File: src/rtl/rocker_pkg.sv
// ---------------------------------------------------------------------------
// rocker_pkg
// Shared types and widths for the rocker heartbeat path.
//   PERIOD_W  : width of a beat interval / averaged period in ms
//   SUM_W     : width of the running sum of AVG_DEPTH intervals
//   AVG_DEPTH : number of intervals in the running average
//   FILL_W    : width of the buffer occupancy counter
//   state_t   : meter FSM states
//   averageOf : converts a buffer sum into the truncated average
// ---------------------------------------------------------------------------
package rocker_pkg;

  localparam int PERIOD_W  = 11;
  localparam int SUM_W     = 13;
  localparam int AVG_DEPTH = 4;
  localparam int FILL_W    = 3;

  // IDLE: no reference beat yet. MEASURE: timing from the last accepted beat.
  typedef enum logic {
    IDLE,
    MEASURE
  } state_t;

  // AVG_DEPTH is a power of two, so the divide is a plain shift and the
  // average is truncated rather than rounded.
  function automatic logic [PERIOD_W-1:0] averageOf(input logic [SUM_W-1:0] sum);
    return PERIOD_W'(sum >> $clog2(AVG_DEPTH));
  endfunction

endpackage

File: src/rtl/hartslag_sync.sv
// ---------------------------------------------------------------------------
// hartslag_sync
// Brings an asynchronous active-high pin into the clk domain and emits a
// one-cycle pulse for every rising edge. Generic enough for any slow
// asynchronous input.
//   clk     in  system clock
//   reset   in  synchronous, active-low reset
//   async_i in  raw asynchronous input
//   pulse_o out one-cycle pulse on each synchronized rising edge
// ---------------------------------------------------------------------------
module hartslag_sync (
  input  logic clk,
  input  logic reset,
  input  logic async_i,
  output logic pulse_o
);

  // [0] and [1] form the two-flop synchronizer, [2] holds the previous
  // synchronized level for edge detection.
  logic [2:0] sync_q;

  always_ff @(posedge clk) begin
    if (!reset) begin
      sync_q <= '0;
    end else begin
      sync_q <= {sync_q[1:0], async_i};
    end
  end

  assign pulse_o = sync_q[1] & ~sync_q[2];

endmodule

File: src/rtl/hartslag_meter.sv
// ---------------------------------------------------------------------------
// hartslag_meter
// Measures the time between heartbeat pulses in ms and reports the running
// average of the last four accepted intervals. Beats arriving too soon after
// the previous accepted beat are ignored; when no beat arrives before the
// timeout the meter reports loss of signal and waits for a fresh reference.
//   Parameters
//     TICK_DIV      clk cycles per 1 ms tick
//     MIN_MS        shortest accepted interval in ms
//     MAX_MS        timeout in ms (must stay below 2048)
//   Ports
//     clk           in  system clock
//     reset         in  synchronous, active-low reset
//     hartslagIngang in raw asynchronous heartbeat pulse, active-high
//     period        out averaged beat interval in ms
//     period_valid  out one-cycle strobe when period updates
//     locked        out high while four valid intervals are buffered
//     lost          out high after timeout until the next accepted beat
// ---------------------------------------------------------------------------
module hartslag_meter
  import rocker_pkg::*;
#(
  parameter int TICK_DIV = 50000,
  parameter int MIN_MS   = 300,
  parameter int MAX_MS   = 2000
) (
  input  logic                clk,
  input  logic                reset,
  input  logic                hartslagIngang,
  output logic [PERIOD_W-1:0] period,
  output logic                period_valid,
  output logic                locked,
  output logic                lost
);

  localparam int                PRE_W     = (TICK_DIV > 1) ? $clog2(TICK_DIV) : 1;
  localparam logic [PRE_W-1:0]  PRE_LAST  = PRE_W'(TICK_DIV - 1);
  localparam logic [PERIOD_W-1:0] MIN_CNT = PERIOD_W'(MIN_MS);
  localparam logic [PERIOD_W-1:0] MAX_CNT = PERIOD_W'(MAX_MS);
  localparam logic [FILL_W-1:0] FILL_FULL = FILL_W'(AVG_DEPTH);

  logic                beat;
  logic                tick;
  logic                timeout;
  logic                accept;
  logic [PERIOD_W-1:0] counterInc;
  logic [FILL_W-1:0]   fillInc;
  logic [SUM_W-1:0]    bufSum;

  state_t              state_q, state_d;
  logic [PRE_W-1:0]    prescaler_q, prescaler_d;
  logic [PERIOD_W-1:0] counter_q, counter_d;
  logic [PERIOD_W-1:0] beatBuf_q [AVG_DEPTH];
  logic [PERIOD_W-1:0] beatBuf_d [AVG_DEPTH];
  logic [FILL_W-1:0]   fill_q, fill_d;
  logic                locked_q, locked_d;
  logic                lost_q, lost_d;
  logic [PERIOD_W-1:0] period_q, period_d;
  logic                periodValid_q, periodValid_d;
  logic                avgPending_q, avgPending_d;

  hartslag_sync uSync (
    .clk     (clk),
    .reset   (reset),
    .async_i (hartslagIngang),
    .pulse_o (beat)
  );

  // The ms tick and the value the interval counter will hold after this
  // edge. Using the post-tick value for the accept decision means a beat
  // landing on a tick edge sees the full elapsed ms count, so N*TICK_DIV
  // cycles between beats measures exactly N.
  always_comb begin
    tick       = (prescaler_q == PRE_LAST);
    counterInc = (counter_q == MAX_CNT) ? counter_q : counter_q + PERIOD_W'(tick);
    fillInc    = (fill_q == FILL_FULL) ? fill_q : fill_q + FILL_W'(1);
    timeout    = (state_q == MEASURE) && (counter_q == MAX_CNT);
    accept     = (state_q == MEASURE) && beat && !timeout &&
                 (counterInc >= MIN_CNT) && (counterInc < MAX_CNT);
  end

  // Sum of the buffered intervals. The averager reads it one cycle after the
  // buffer update, so it always sees the freshly shifted contents.
  always_comb begin
    bufSum = '0;
    for (int i = 0; i < AVG_DEPTH; i++) begin
      bufSum = bufSum + SUM_W'(beatBuf_q[i]);
    end
  end

  // Next-state logic. Timeout is checked before the beat so a beat arriving
  // in the same cycle the counter sits at MAX_MS is discarded.
  always_comb begin
    state_d       = state_q;
    prescaler_d   = prescaler_q;
    counter_d     = counter_q;
    beatBuf_d     = beatBuf_q;
    fill_d        = fill_q;
    locked_d      = locked_q;
    lost_d        = lost_q;
    period_d      = period_q;
    periodValid_d = 1'b0;
    avgPending_d  = 1'b0;

    if (avgPending_q) begin
      period_d      = averageOf(bufSum);
      periodValid_d = 1'b1;
    end

    unique case (state_q)
      IDLE: begin
        if (beat) begin
          prescaler_d = '0;
          counter_d   = '0;
          fill_d      = '0;
          locked_d    = 1'b0;
          lost_d      = 1'b0;
          state_d     = MEASURE;
        end
      end

      MEASURE: begin
        prescaler_d = tick ? '0 : prescaler_q + PRE_W'(1);
        counter_d   = counterInc;

        if (timeout) begin
          lost_d        = 1'b1;
          fill_d        = '0;
          locked_d      = 1'b0;
          period_d      = '0;
          periodValid_d = 1'b0;
          state_d       = IDLE;
        end else if (accept) begin
          beatBuf_d[0] = counterInc;
          for (int i = 1; i < AVG_DEPTH; i++) begin
            beatBuf_d[i] = beatBuf_q[i-1];
          end
          fill_d      = fillInc;
          locked_d    = (fillInc == FILL_FULL);
          avgPending_d = (fillInc == FILL_FULL);
          prescaler_d = '0;
          counter_d   = '0;
        end
      end

      default: begin
        state_d = IDLE;
      end
    endcase
  end

  // State register with synchronous active-low reset; reset drops all
  // buffered intervals so a fresh set of beats is needed afterwards.
  always_ff @(posedge clk) begin
    if (!reset) begin
      state_q       <= IDLE;
      prescaler_q   <= '0;
      counter_q     <= '0;
      for (int i = 0; i < AVG_DEPTH; i++) begin
        beatBuf_q[i] <= '0;
      end
      fill_q        <= '0;
      locked_q      <= 1'b0;
      lost_q        <= 1'b0;
      period_q      <= '0;
      periodValid_q <= 1'b0;
      avgPending_q  <= 1'b0;
    end else begin
      state_q       <= state_d;
      prescaler_q   <= prescaler_d;
      counter_q     <= counter_d;
      beatBuf_q     <= beatBuf_d;
      fill_q        <= fill_d;
      locked_q      <= locked_d;
      lost_q        <= lost_d;
      period_q      <= period_d;
      periodValid_q <= periodValid_d;
      avgPending_q  <= avgPending_d;
    end
  end

  assign period       = period_q;
  assign period_valid = periodValid_q;
  assign locked       = locked_q;
  assign lost         = lost_q;

endmodule

File: config.mk
export PLATFORM = ihp-sg13g2
export DESIGN_NAME = hartslag_meter
export DESIGN_NICKNAME = d
export VERILOG_FILES = /design/src/rtl/rocker_pkg.sv /design/src/rtl/hartslag_sync.sv /design/src/rtl/hartslag_meter.sv
export SDC_FILE = /design/constraint.sdc
export NUM_CORES = 1
export LEC_CHECK = 0
export BUFFER_PORTS_ARGS = -buffer_cell sg13g2_buf_2
export CELL_PAD_IN_SITES_DETAIL_PLACEMENT = 0
export CELL_PAD_IN_SITES_GLOBAL_PLACEMENT = 2
export CORE_UTILIZATION = 37
export DETAILED_ROUTE_END_ITERATION = 8
export GPL_TIMING_DRIVEN = 0
export PLACE_DENSITY = 0.83
export RECOVER_POWER = 50
export SYNTH_ARGS = -nofsm -noshare
export SYNTH_HDL_FRONTEND = slang
export SYNTH_HIERARCHICAL = 1
export SYNTH_SLANG_ARGS = --single-unit
File: constraint.sdc
create_clock -name clk -period 2.2 [get_ports clk]
set_input_delay 0.22 -clock clk [delete_from_list [all_inputs] [get_ports clk]]
set_output_delay 0.22 -clock clk [all_outputs]
set_load 0.02 [all_outputs]
==> results of run 1 <==
[sequential cells by signal, indices dropped and copies added (netlist names), 3 cells and up]
name / cells
uSync/sync_q: 3
period: 11
counter_q: 11
prescaler_q: 16
fill_q: 3
beatBuf_q: 44
[metrics by stage]
step	TNS [ns]	std cells	power, W
after floorplan	0	888	0.00237
after global placement	-17.64	904	0.00240
after detailed placement	-35.02	935	0.00240
after CTS	-0.0320	994	0.00405
after global routing	-2.59	1023	0.00412
final	0	1023	0.00401
[cells by family (layout without fill, tap and decap cells)]
kind of cell | Yosys count | count (layout) | synth area share
buffers and inverters | 85 | 220 | 0.0621
multiplexers | 3 | 3 | 0.00485
AO/OA/AOI/OAI | 199 | 199 | 0.179
AND/OR/NAND/NOR | 348 | 348 | 0.260
flip-flops | 93 | 93 | 0.406
other | 2 | 93 | 0.00129
XOR/XNOR | 67 | 67 | 0.0867
[critical path, stage by stage (launching register included)]
cell      delay, ns
dfrbpq_2       0.21
nand4_1        0.15
or4_1          0.24
nor3_2         0.13
and3_2         0.20
nand4_1        0.11
xnor2_1        0.16
a221oi_1       0.10
buf_2          0.11
nand2b_1       0.10
buf_8          0.10
nor2_2         0.08
buf_8          0.10
buf_16         0.07
a21o_1         0.09
a21o_1         0.10
[where the power goes]
part	internal [W]	total, W	switching, W
combinational	0.0000281	0.0000944	0.0000661
sequential	0.00229	0.00229	0.00000105
clock	0.00109	0.00162	0.000525
total	0.00341	0.00401	0.000592
[worst paths after layout]
path	to	slack (ns)	cells past startpoint
setup / recovery	prescaler_q[7]	0.03	15
hold / removal	uSync/sync_q[0]	0.07	2
setup reg to reg	prescaler_q[7]	0.03	15
hold reg to reg	uSync/sync_q[1]	0.27	1
[area by class of cell]
cell class / count / share of cell area
buffer: 59 / 0.0432
clock buffer: 17 / 0.0534
clock inverter: 3 / 0.00116
inverter: 19 / 0.00750
multi-input combinational: 617 / 0.436
sequential: 93 / 0.325
tie: 93 / 0.0481
timing repair buffer: 122 / 0.0857
[metal layers]
| layer | track usage | vias up | part of all wire |
|---|---|---|---|
| Metal3 | 0.110 | 62 | 0.45 |
| Metal5 | 0 | - | 0.00023 |
| Metal1 | - | 3130 | - |
| Metal4 | 0 | 2 | 0.018 |
| Metal2 | 0.156 | 2579 | 0.53 |
[cells in the final DEF (no fill, tap or decap), types with 12 or more instances in the layout]
cell type,synthesis,routed
tiehi,2,93
buf_8,5,22
or2_1,16,16
inv_1,18,21
a21o_1,25,25
and3_1,13,12
buf_1,50,131
and2_1,20,20
o21ai_1,65,65
buf_2,9,22
xor2_1,15,15
a221oi_1,17,17
nand3_1,20,20
dfrbpq_1,93,88
nor3_1,19,13
nand2b_1,17,17
xnor2_1,52,52
a21oi_1,82,72
nand2_1,123,121
buf_16,0,18
nor2_1,85,79
[timing repair]
action / in CTS / in global routing
endpoints found under the setup margin: 80 / 72
setup buffers: 41 / 38
gates resized for setup: 52 / 55
pin swaps: 22 / 50
==> impl_metrics.py, run 1 <==
metrics = {
    "cells_and_area": {
        "postLayoutCoreUtil": 0.475,
        "stdcell_area_um2": 14000,
        "multi_input_area_um2": 6110,
        "seqCellArea_um2": 4570,
        "fillers": 1835,
        "nets": 1025,
        "syn_to_final_growth_pct": 25.1,
        "drive_gt1_frac": 0.102,
        "antenna_cells": 0,
    },
    "floorplan": {
        "die_h_um": 209,
        "die_w_um": 209,
        "die_area_um2": 43700,
        "taps": 0,
        "rows": 45,
        "initial_utilization": 0.380,
        "coreArea_um2": 29600,
        "num_io_pins": 17,
    },
    "placed_design": {
        "place_ws_ns": -0.642,
        "place.gp.congestion": 0.453,
        "dpl_cell_area_um2": 12200,
        "hpwl_um": 16200,
        "port_buffers": 16,
    },
    "timing": {
        "max_clock_freq_ghz": 0.461,
        "tightest_slew_ns": 0.355,
        "worst_clock_skew_ns": 0.0139,
        "min_period_over_period": 0.986,
        "drv_fanout": 1,
        "maxSlewViolCount": 0,
        "rsz0062_at_grt": "true",
        "finalSetupViolations": 0,
        "hold_violations": 0,
        "hold_ws_ns": 0.0684,
        "relSlewSlack": 0.858,
        "setup_ws_ns": 0.0313,
        "period_minus_slack_ns": 2.17,
    },
    "synthesis": {
        "synth_cell_type_count": 34,
        "yosysWarnings": 4,
        "ys_ff_latch": 93,
        "netlist_instances": 797,
        "synthesis.area_um2": 11200,
        "netlist_top_cells_area": "dfrbpq_1, nand2_1, xnor2_1",
        "ys_seq_area_frac": 0.406,
        "yosys.area.top_type": "dfrbpq_1",
        "yosysTopAreaCellShare": 0.406,
        "yosysMostFrequentCell": "nand2_1",
        "syn_avg_cell_area_um2": 14.1,
        "synth_common_cells": "nand2_1, dfrbpq_1, nor2_1",
        "synthFlopType": "dfrbpq_1",
    },
    "grt": {
        "grt_overflow": 0,
        "track_usage": 0.0653,
        "grt_pass1_wl_um": 33700,
        "antenna_found_initial": 0,
        "grt_max_degree": 17,
        "grt_pass1_vias": 5623,
    },
    "outcome": {
        "outcome": "finished with violations",
        "violations": "max-fanout violations",
    },
    "hold_path": {
        "hp-start": "hartslagIngang",
        "hp-class": "in2reg",
    },
    "route": {
        "wl_per_cell_um": 21.2,
        "drc": 0,
        "postRouteWirelength_um": 21700,
        "metal2Wirelength_um": 11600,
        "wl_metal3_um": 9720,
        "vias_per_cell": 5.64,
        "wl_metal4_um": 396,
        "antenna_left": 0,
        "vias": 5773,
        "drt_pass1_iterations": 4,
        "drt-initial-drc-count": 182,
    },
    "clock_tree": {
        "cts_tree": "built",
        "cts_buffer_depth": 2,
        "holdBufCountCts": 0,
        "clk_latency_ns": 0.30,
        "clk_root_buffer_cell": "buf_8",
        "path_clk_slew_ns": 0.03,
        "numCtsBuffers": 17,
        "htreeDepth": 4,
        "cts_sinks": 93,
    },
    "setup_path": {
        "crit_type": "reg2reg",
        "crit_start": "prescaler_q[1]",
        "regToRegStartpoint": "prescaler_q[1]",
        "path_max_fanout": 8,
        "end_kind": "register",
        "cp.required_ns": 2.38,
        "cp-start-kind": "register",
        "arrival_ns": 2.34,
    },
    "power_and_ir_drop": {
        "ir_worst_vdd_uv": 8330,
        "leakage_nw": 1030,
        "power_density_nw_per_um2": 286,
    },
    "flow_run": {
        "cap_violations": 0,
    },
}
No activity file was read; power rests on OpenSTA's default activity.
==> run 2, diff against run 1 <==
--- a/config.mk
+++ b/config.mk
@@ -13,6 +13,7 @@
 export GPL_TIMING_DRIVEN = 0
 export PLACE_DENSITY = 0.83
 export RECOVER_POWER = 50
+export SLEW_MARGIN = 30
 export SYNTH_ARGS = -nofsm -noshare
 export SYNTH_HDL_FRONTEND = slang
 export SYNTH_HIERARCHICAL = 1
==> constraint.sdc (replaced) <==
create_clock -name clk -period 1.8 [get_ports clk]
set_input_delay 0.18 -clock clk [delete_from_list [all_inputs] [get_ports clk]]
set_output_delay 0.18 -clock clk [all_outputs]
set_load 0.02 [all_outputs]
==> run 2 against run 1 <==
  * The flow finishes with violations (max-fanout violations, negative setup slack)
  * Combinational power is 40% higher
  * Global-route usage up 0.66 points
  * Count of clock-buffer cells in the layout stayed put
  * Maximum frequency decreased by 2.9%
  * Critical path type unchanged
  * First-iteration DRC count up 40%
  * Final area up 13%
  * Power is 24% higher
  * Setup slack worse by 0.47 ns
  * Cell count up 4.7%
==> impl_metrics.py, run 2 (synthesized netlist as in run 1, its figures left out) <==
metrics = {
    "power_and_ir_drop": {
        "ir_worst_vdd_uv": 3390,
        "switching_share": 0.155,
        "leakage_nw": 968,
        "power_density_nw_per_um2": 312,
        "power.internal_w": 0.00418,
        "power_frac_seq": 0.567,
        "p_sw_w": 0.000768,
        "combPwrFrac": 0.027,
        "clkPwrFrac": 0.407,
    },
    "clock_tree": {
        "clk_root_buffer_cell": "buf_8",
        "htreeDepth": 4,
        "clk_latency_ns": 0.30,
        "cts_sinks": 93,
        "path_clk_slew_ns": 0.03,
        "cts_tree": "built",
        "numCtsBuffers": 17,
        "cts_buffer_depth": 2,
    },
    "outcome": {
        "outcome": "finished with violations",
        "violations": "max-fanout violations, negative setup slack",
    },
    "placed_design": {
        "hpwl_um": 16100,
        "dpl_cell_area_um2": 12400,
        "place.gp.congestion": 0.452,
        "port_buffers": 16,
    },
    "cells_and_area": {
        "syn_to_final_growth_pct": 41.3,
        "antenna_cells": 0,
        "top_register": "beatBuf_q",
        "largest_reg_flops": 44,
        "drive_gt1_frac": 0.263,
        "layout_commonest_cell": "buf_1",
        "reg_top3": "beatBuf_q: 44 flops, prescaler_q: 16 flops",
        "layout_common_cells": "buf_1, tiehi, dfrbpq_1",
        "nets": 1073,
        "postLayoutCoreUtil": 0.536,
        "stdcell_area_um2": 15900,
    },
    "route": {
        "antenna_left": 0,
        "drc": 0,
        "drt_pass1_iterations": 4,
        "wl_per_cell_um": 22.2,
        "vias": 5978,
        "vias_per_cell": 5.58,
        "drt-initial-drc-count": 255,
        "postRouteWirelength_um": 23800,
    },
    "timing": {
        "max_clock_freq_ghz": 0.448,
        "maxSlewViolCount": 0,
        "min_period_over_period": 1.24,
        "worst_clock_skew_ns": 0.00705,
        "period_minus_slack_ns": 2.23,
        "tightest_slew_ns": 0.363,
        "setup_ws_ns": -0.434,
        "hold_violations": 0,
        "rsz0062_at_grt": "true",
        "drv_fanout": 1,
        "relSlewSlack": 0.855,
        "finalSetupViolations": 83,
    },
    "setup_path": {
        "crit_top_cell": "buf_8",
        "path_max_fanout": 6,
        "end_kind": "register",
        "arrival_ns": 2.40,
        "cp.required_ns": 1.96,
        "crit_start": "prescaler_q[10]",
        "crit_type": "reg2reg",
        "slowest_stage": "or4_1",
        "cp-start-kind": "register",
        "crit_chain": "or2_1 > or4_1 > nor3_2 > and3_2 > buf_8 > nand4_1 > xnor2_1 > a221oi_1 > buf_2 > nand2b_1 > buf_8 > nor2_2 > buf_8 > buf_8 > nand3_1 > o21ai_1",
        "regToRegStartpoint": "prescaler_q[10]",
        "slowest_delay_ns": 0.25,
    },
    "floorplan": {
        "num_io_pins": 17,
        "die_w_um": 209,
        "die_area_um2": 43700,
        "coreArea_um2": 29600,
        "die_h_um": 209,
        "taps": 0,
        "rows": 45,
        "initial_utilization": 0.380,
    },
    "flow_run": {
        "cap_violations": 0,
    },
    "grt": {
        "track_usage": 0.0719,
        "grt_overflow": 0,
        "grt_pass1_wl_um": 37000,
        "grt_pass1_vias": 5969,
        "antenna_found_initial": 0,
        "grt_max_degree": 17,
    },
    "hold_path": {
        "hp-class": "in2reg",
        "hp-start": "hartslagIngang",
    },
}
==> run 2: cell type report <==
class / count / area, um2
Timing Repair Buffer: 175 / 2320
Clock buffer: 17 / 749
Sequential cell: 93 / 4570
Multi-Input combinational cell: 617 / 6670
Fill cell: 1674 / 13700
Tie cell: 93 / 675
Clock inverter: 3 / 16.3
Inverter: 19 / 107
Buffer: 54 / 737
==> run 2: stage by stage <==
stage	setup TNS [ns]	std cells	total power, W	hold WS, ns	setup WS [ns]
finish	-28.30	1071	0.00495	0.0324	-0.434
global route	-42.45	1071	0.00508	0.0000543	-0.581
CTS	-29.52	1057	0.00498	0.0136	-0.467
detailed placement	-63.03	935	0.00293	0.266	-1.02
global placement	-43.42	904	0.00293	0.261	-0.661
floorplan	-11.77	888	0.00290	0.249	-0.319
==> run 2: worst paths after layout <==
kind                          end  slack [ns]  cells past startpoint
setup / recovery   prescaler_q[2]       -0.43                     16
hold / removal    uSync/sync_q[0]        0.03                      2
setup reg to reg   prescaler_q[2]       -0.43                     16
hold reg to reg   uSync/sync_q[1]        0.27                      1
==> run 2: power by group through the flow <==
stage / sequential (W) / combinational [W] / clock (W)
6_report: 0.00280 / 0.000132 / 0.00201
5_1_grt: 0.00280 / 0.000147 / 0.00214
4_1_cts: 0.00280 / 0.000124 / 0.00205
3_5_place_dp: 0.00283 / 0.000104 / 0
3_3_place_gp: 0.00283 / 0.0000989 / 0
2_1_floorplan: 0.00283 / 0.0000714 / 0
==> run 2: routing by layer <==
layer | vias up | part of all wire | wire [um] | GRT usage
Metal5 | - | 0 | 0 | 0
Metal1 | 3232 | - | - | -
Metal3 | 85 | 0.42 | 10000 | 0.116
Metal2 | 2661 | 0.56 | 13300 | 0.178
Metal4 | 0 | 0.018 | 418 | 0.000803
==> run 2: worst max-delay path: cells and delay by family (launching register included) <==
family                    cells  cell delay, ns
xor gates and xnor gates      1            0.13
DFF                           1            0.22
and+or+nand+nor               8            1.07
AOI/OAI and AO/OA             2            0.22
buffers and inverters         5            0.47
==> run 2: what timing repair did <==
action	in CTS	in global routing
resized for setup	199	102
hold endpoints to repair	0	0
pin swaps	82	80
setup buffers	157	37
hold buffers	0	0
endpoints found under the setup margin	86	87
==> run 3, diff against run 2 <==
--- a/config.mk
+++ b/config.mk
@@ -8,10 +8,12 @@
 export BUFFER_PORTS_ARGS = -buffer_cell sg13g2_buf_2
 export CELL_PAD_IN_SITES_DETAIL_PLACEMENT = 0
 export CELL_PAD_IN_SITES_GLOBAL_PLACEMENT = 2
-export CORE_UTILIZATION = 37
+export CORE_UTILIZATION = 38
+export CTS_BUF_LIST = sg13g2_buf_4 sg13g2_buf_8
 export DETAILED_ROUTE_END_ITERATION = 8
 export GPL_TIMING_DRIVEN = 0
-export PLACE_DENSITY = 0.83
+export HOLD_SLACK_MARGIN = 0.02
+export PLACE_DENSITY = 0.85
 export RECOVER_POWER = 50
 export SLEW_MARGIN = 30
 export SYNTH_ARGS = -nofsm -noshare
==> run 3 against run 2 <==
  * The run still ends with max-fanout violations, negative setup slack unresolved
  * Largest power group unchanged
  * Final area decreased by 3.3%
  * Combinational power increased by 9%
  * Critical endpoint is now period[7]
  * Critical path depth is 1 lower
  * Maximum frequency rose by 4.9%
  * Non-clock buffer count down 6
  * Largest cell class unchanged
  * Critical path type unchanged
  * Sequential power barely moved
  * Utilization shrank 1.0 points
==> impl_metrics.py, run 3 (synthesized netlist as in run 1, its figures left out) <==
metrics = {
    "timing": {
        "maxSlewViolCount": 0,
        "min_period_over_period": 1.18,
        "hold_ws_ns": 0.0903,
        "tightest_slew_ns": 0.444,
        "rsz0062_at_grt": "true",
        "relSlewSlack": 0.823,
        "max_clock_freq_ghz": 0.470,
        "hold_violations": 0,
        "worst_clock_skew_ns": 0.00936,
        "setup_ws_ns": -0.329,
        "drv_fanout": 1,
        "finalSetupViolations": 83,
        "period_minus_slack_ns": 2.13,
    },
    "route": {
        "wl_per_cell_um": 21.9,
        "drt-initial-drc-count": 275,
        "metal2Wirelength_um": 13100,
        "drt_pass1_iterations": 4,
        "antenna_left": 0,
        "wl_metal4_um": 339,
        "drc": 0,
        "vias_per_cell": 5.58,
        "postRouteWirelength_um": 23400,
        "vias": 5948,
        "wl_metal3_um": 9940,
    },
    "power_and_ir_drop": {
        "power_density_nw_per_um2": 273,
        "ir_worst_vdd_uv": 14100,
        "leakage_nw": 953,
    },
    "flow_run": {
        "cap_violations": 0,
    },
    "cells_and_area": {
        "antenna_cells": 0,
        "drive_gt1_frac": 0.244,
        "fillers": 1704,
        "layout_commonest_cell": "buf_1",
        "top_register": "beatBuf_q",
        "syn_to_final_growth_pct": 36.7,
        "nets": 1067,
        "seqCellArea_um2": 4580,
        "largest_reg_flops": 44,
        "layout_common_cells": "buf_1, tiehi, dfrbpq_1",
        "reg_top3": "beatBuf_q: 44 flops, prescaler_q: 16 flops",
        "multi_input_area_um2": 6590,
        "postLayoutCoreUtil": 0.526,
    },
    "floorplan": {
        "die_area_um2": 42800,
        "rows": 45,
        "taps": 0,
        "die_w_um": 207,
        "coreArea_um2": 29100,
        "initial_utilization": 0.385,
        "die_h_um": 207,
        "num_io_pins": 17,
    },
    "setup_path": {
        "crit_type": "reg2reg",
        "arrival_ns": 2.24,
        "end_kind": "register",
        "cp.required_ns": 1.91,
        "crit_start": "beatBuf_q[25]",
        "cp-start-kind": "register",
        "regToRegStartpoint": "beatBuf_q[25]",
        "r2r_slack_ns": -0.33,
        "path_max_fanout": 6,
    },
    "clock_tree": {
        "numCtsBuffers": 17,
        "cts_buffer_depth": 2,
        "clk_root_buffer_cell": "buf_8",
        "cts_sinks": 93,
        "htreeDepth": 4,
        "holdBufCountCts": 0,
        "clk_latency_ns": 0.24,
        "cts_tree": "built",
        "path_clk_slew_ns": 0.03,
    },
    "grt": {
        "grt_overflow": 0,
        "grt_pass1_wl_um": 36600,
        "track_usage": 0.0735,
        "antenna_found_initial": 0,
        "grt_max_degree": 17,
        "grt_pass1_vias": 5957,
    },
    "placed_design": {
        "port_buffers": 16,
        "hpwl_um": 16300,
        "place_ws_ns": -1.10,
        "place.gp.congestion": 0.449,
    },
    "outcome": {
        "outcome": "finished with violations",
        "violations": "max-fanout violations, negative setup slack",
    },
    "hold_path": {
        "hp-start": "hartslagIngang",
        "hp-class": "in2reg",
    },
}
-- run 3: cell count changes in the layout (fill, tap and decap cells not counted), sizes merged --
cell,change
buf,-6
-- run 3: cell type report --
type                            instances  area share
Multi-Input combinational cell        617       0.430
Sequential cell                        93       0.299
Timing Repair Buffer                  169       0.146
Buffer                                 54      0.0469
Tie cell                               93      0.0440
Clock buffer                           17      0.0261
Inverter                               19     0.00722
Clock inverter                          3     0.00106
-- run 3: where the power goes --
| group | internal, W | switching (W) |
|---|---|---|
| clock network | 0.000693 | 0.000546 |
| logic | 0.0000509 | 0.0000924 |
| registers | 0.00280 | 0.00000132 |
-- run 3: repair_timing --
action	4_1_cts	5_1_grt
pin swaps	63	84
gates resized for setup	152	134
setup buffers	110	53
endpoints found under the hold margin	0	0
setup endpoints to repair	86	85
-- run 3: critical path, stage by stage (launching register included) --
cell	delay, ns
dfrbpq_1	0.19
buf_8	0.08
xnor2_1	0.12
xor2_1	0.23
a22oi_1	0.13
nor4_2	0.22
a21o_1	0.15
a221oi_1	0.04
buf_2	0.12
o21ai_1	0.09
buf_2	0.11
buf_2	0.09
nor2_2	0.03
a221oi_1	0.18
a21oi_1	0.12
nor3_2	0.09
-- run 3: final timing paths --
path	endpoint	cells past startpoint
hold reg to reg	uSync/sync_q[1]	1
setup reg to reg	period[7]	15
hold / removal	uSync/sync_q[0]	2
setup / recovery	period[7]	15
-- run 3: per-layer routing --
layer | vias to the layer above | GRT usage | part of all wire
Metal1 | 3208 | - | -
Metal5 | - | 0 | 0
Metal2 | 2662 | 0.180 | 0.56
Metal4 | 0 | 0.000833 | 0.015
Metal3 | 78 | 0.119 | 0.43
-- run 3: per-stage QoR --
step	total power [W]	area (um2)	TNS, ns	instances
floorplan	0.00290	12000	-11.77	888
global placement	0.00293	12100	-41.14	904
detailed placement	0.00293	12400	-64.56	935
CTS	0.00420	14300	-27.57	1034
global route	0.00431	15300	-35.08	1065
finish	0.00419	15300	-19.17	1065
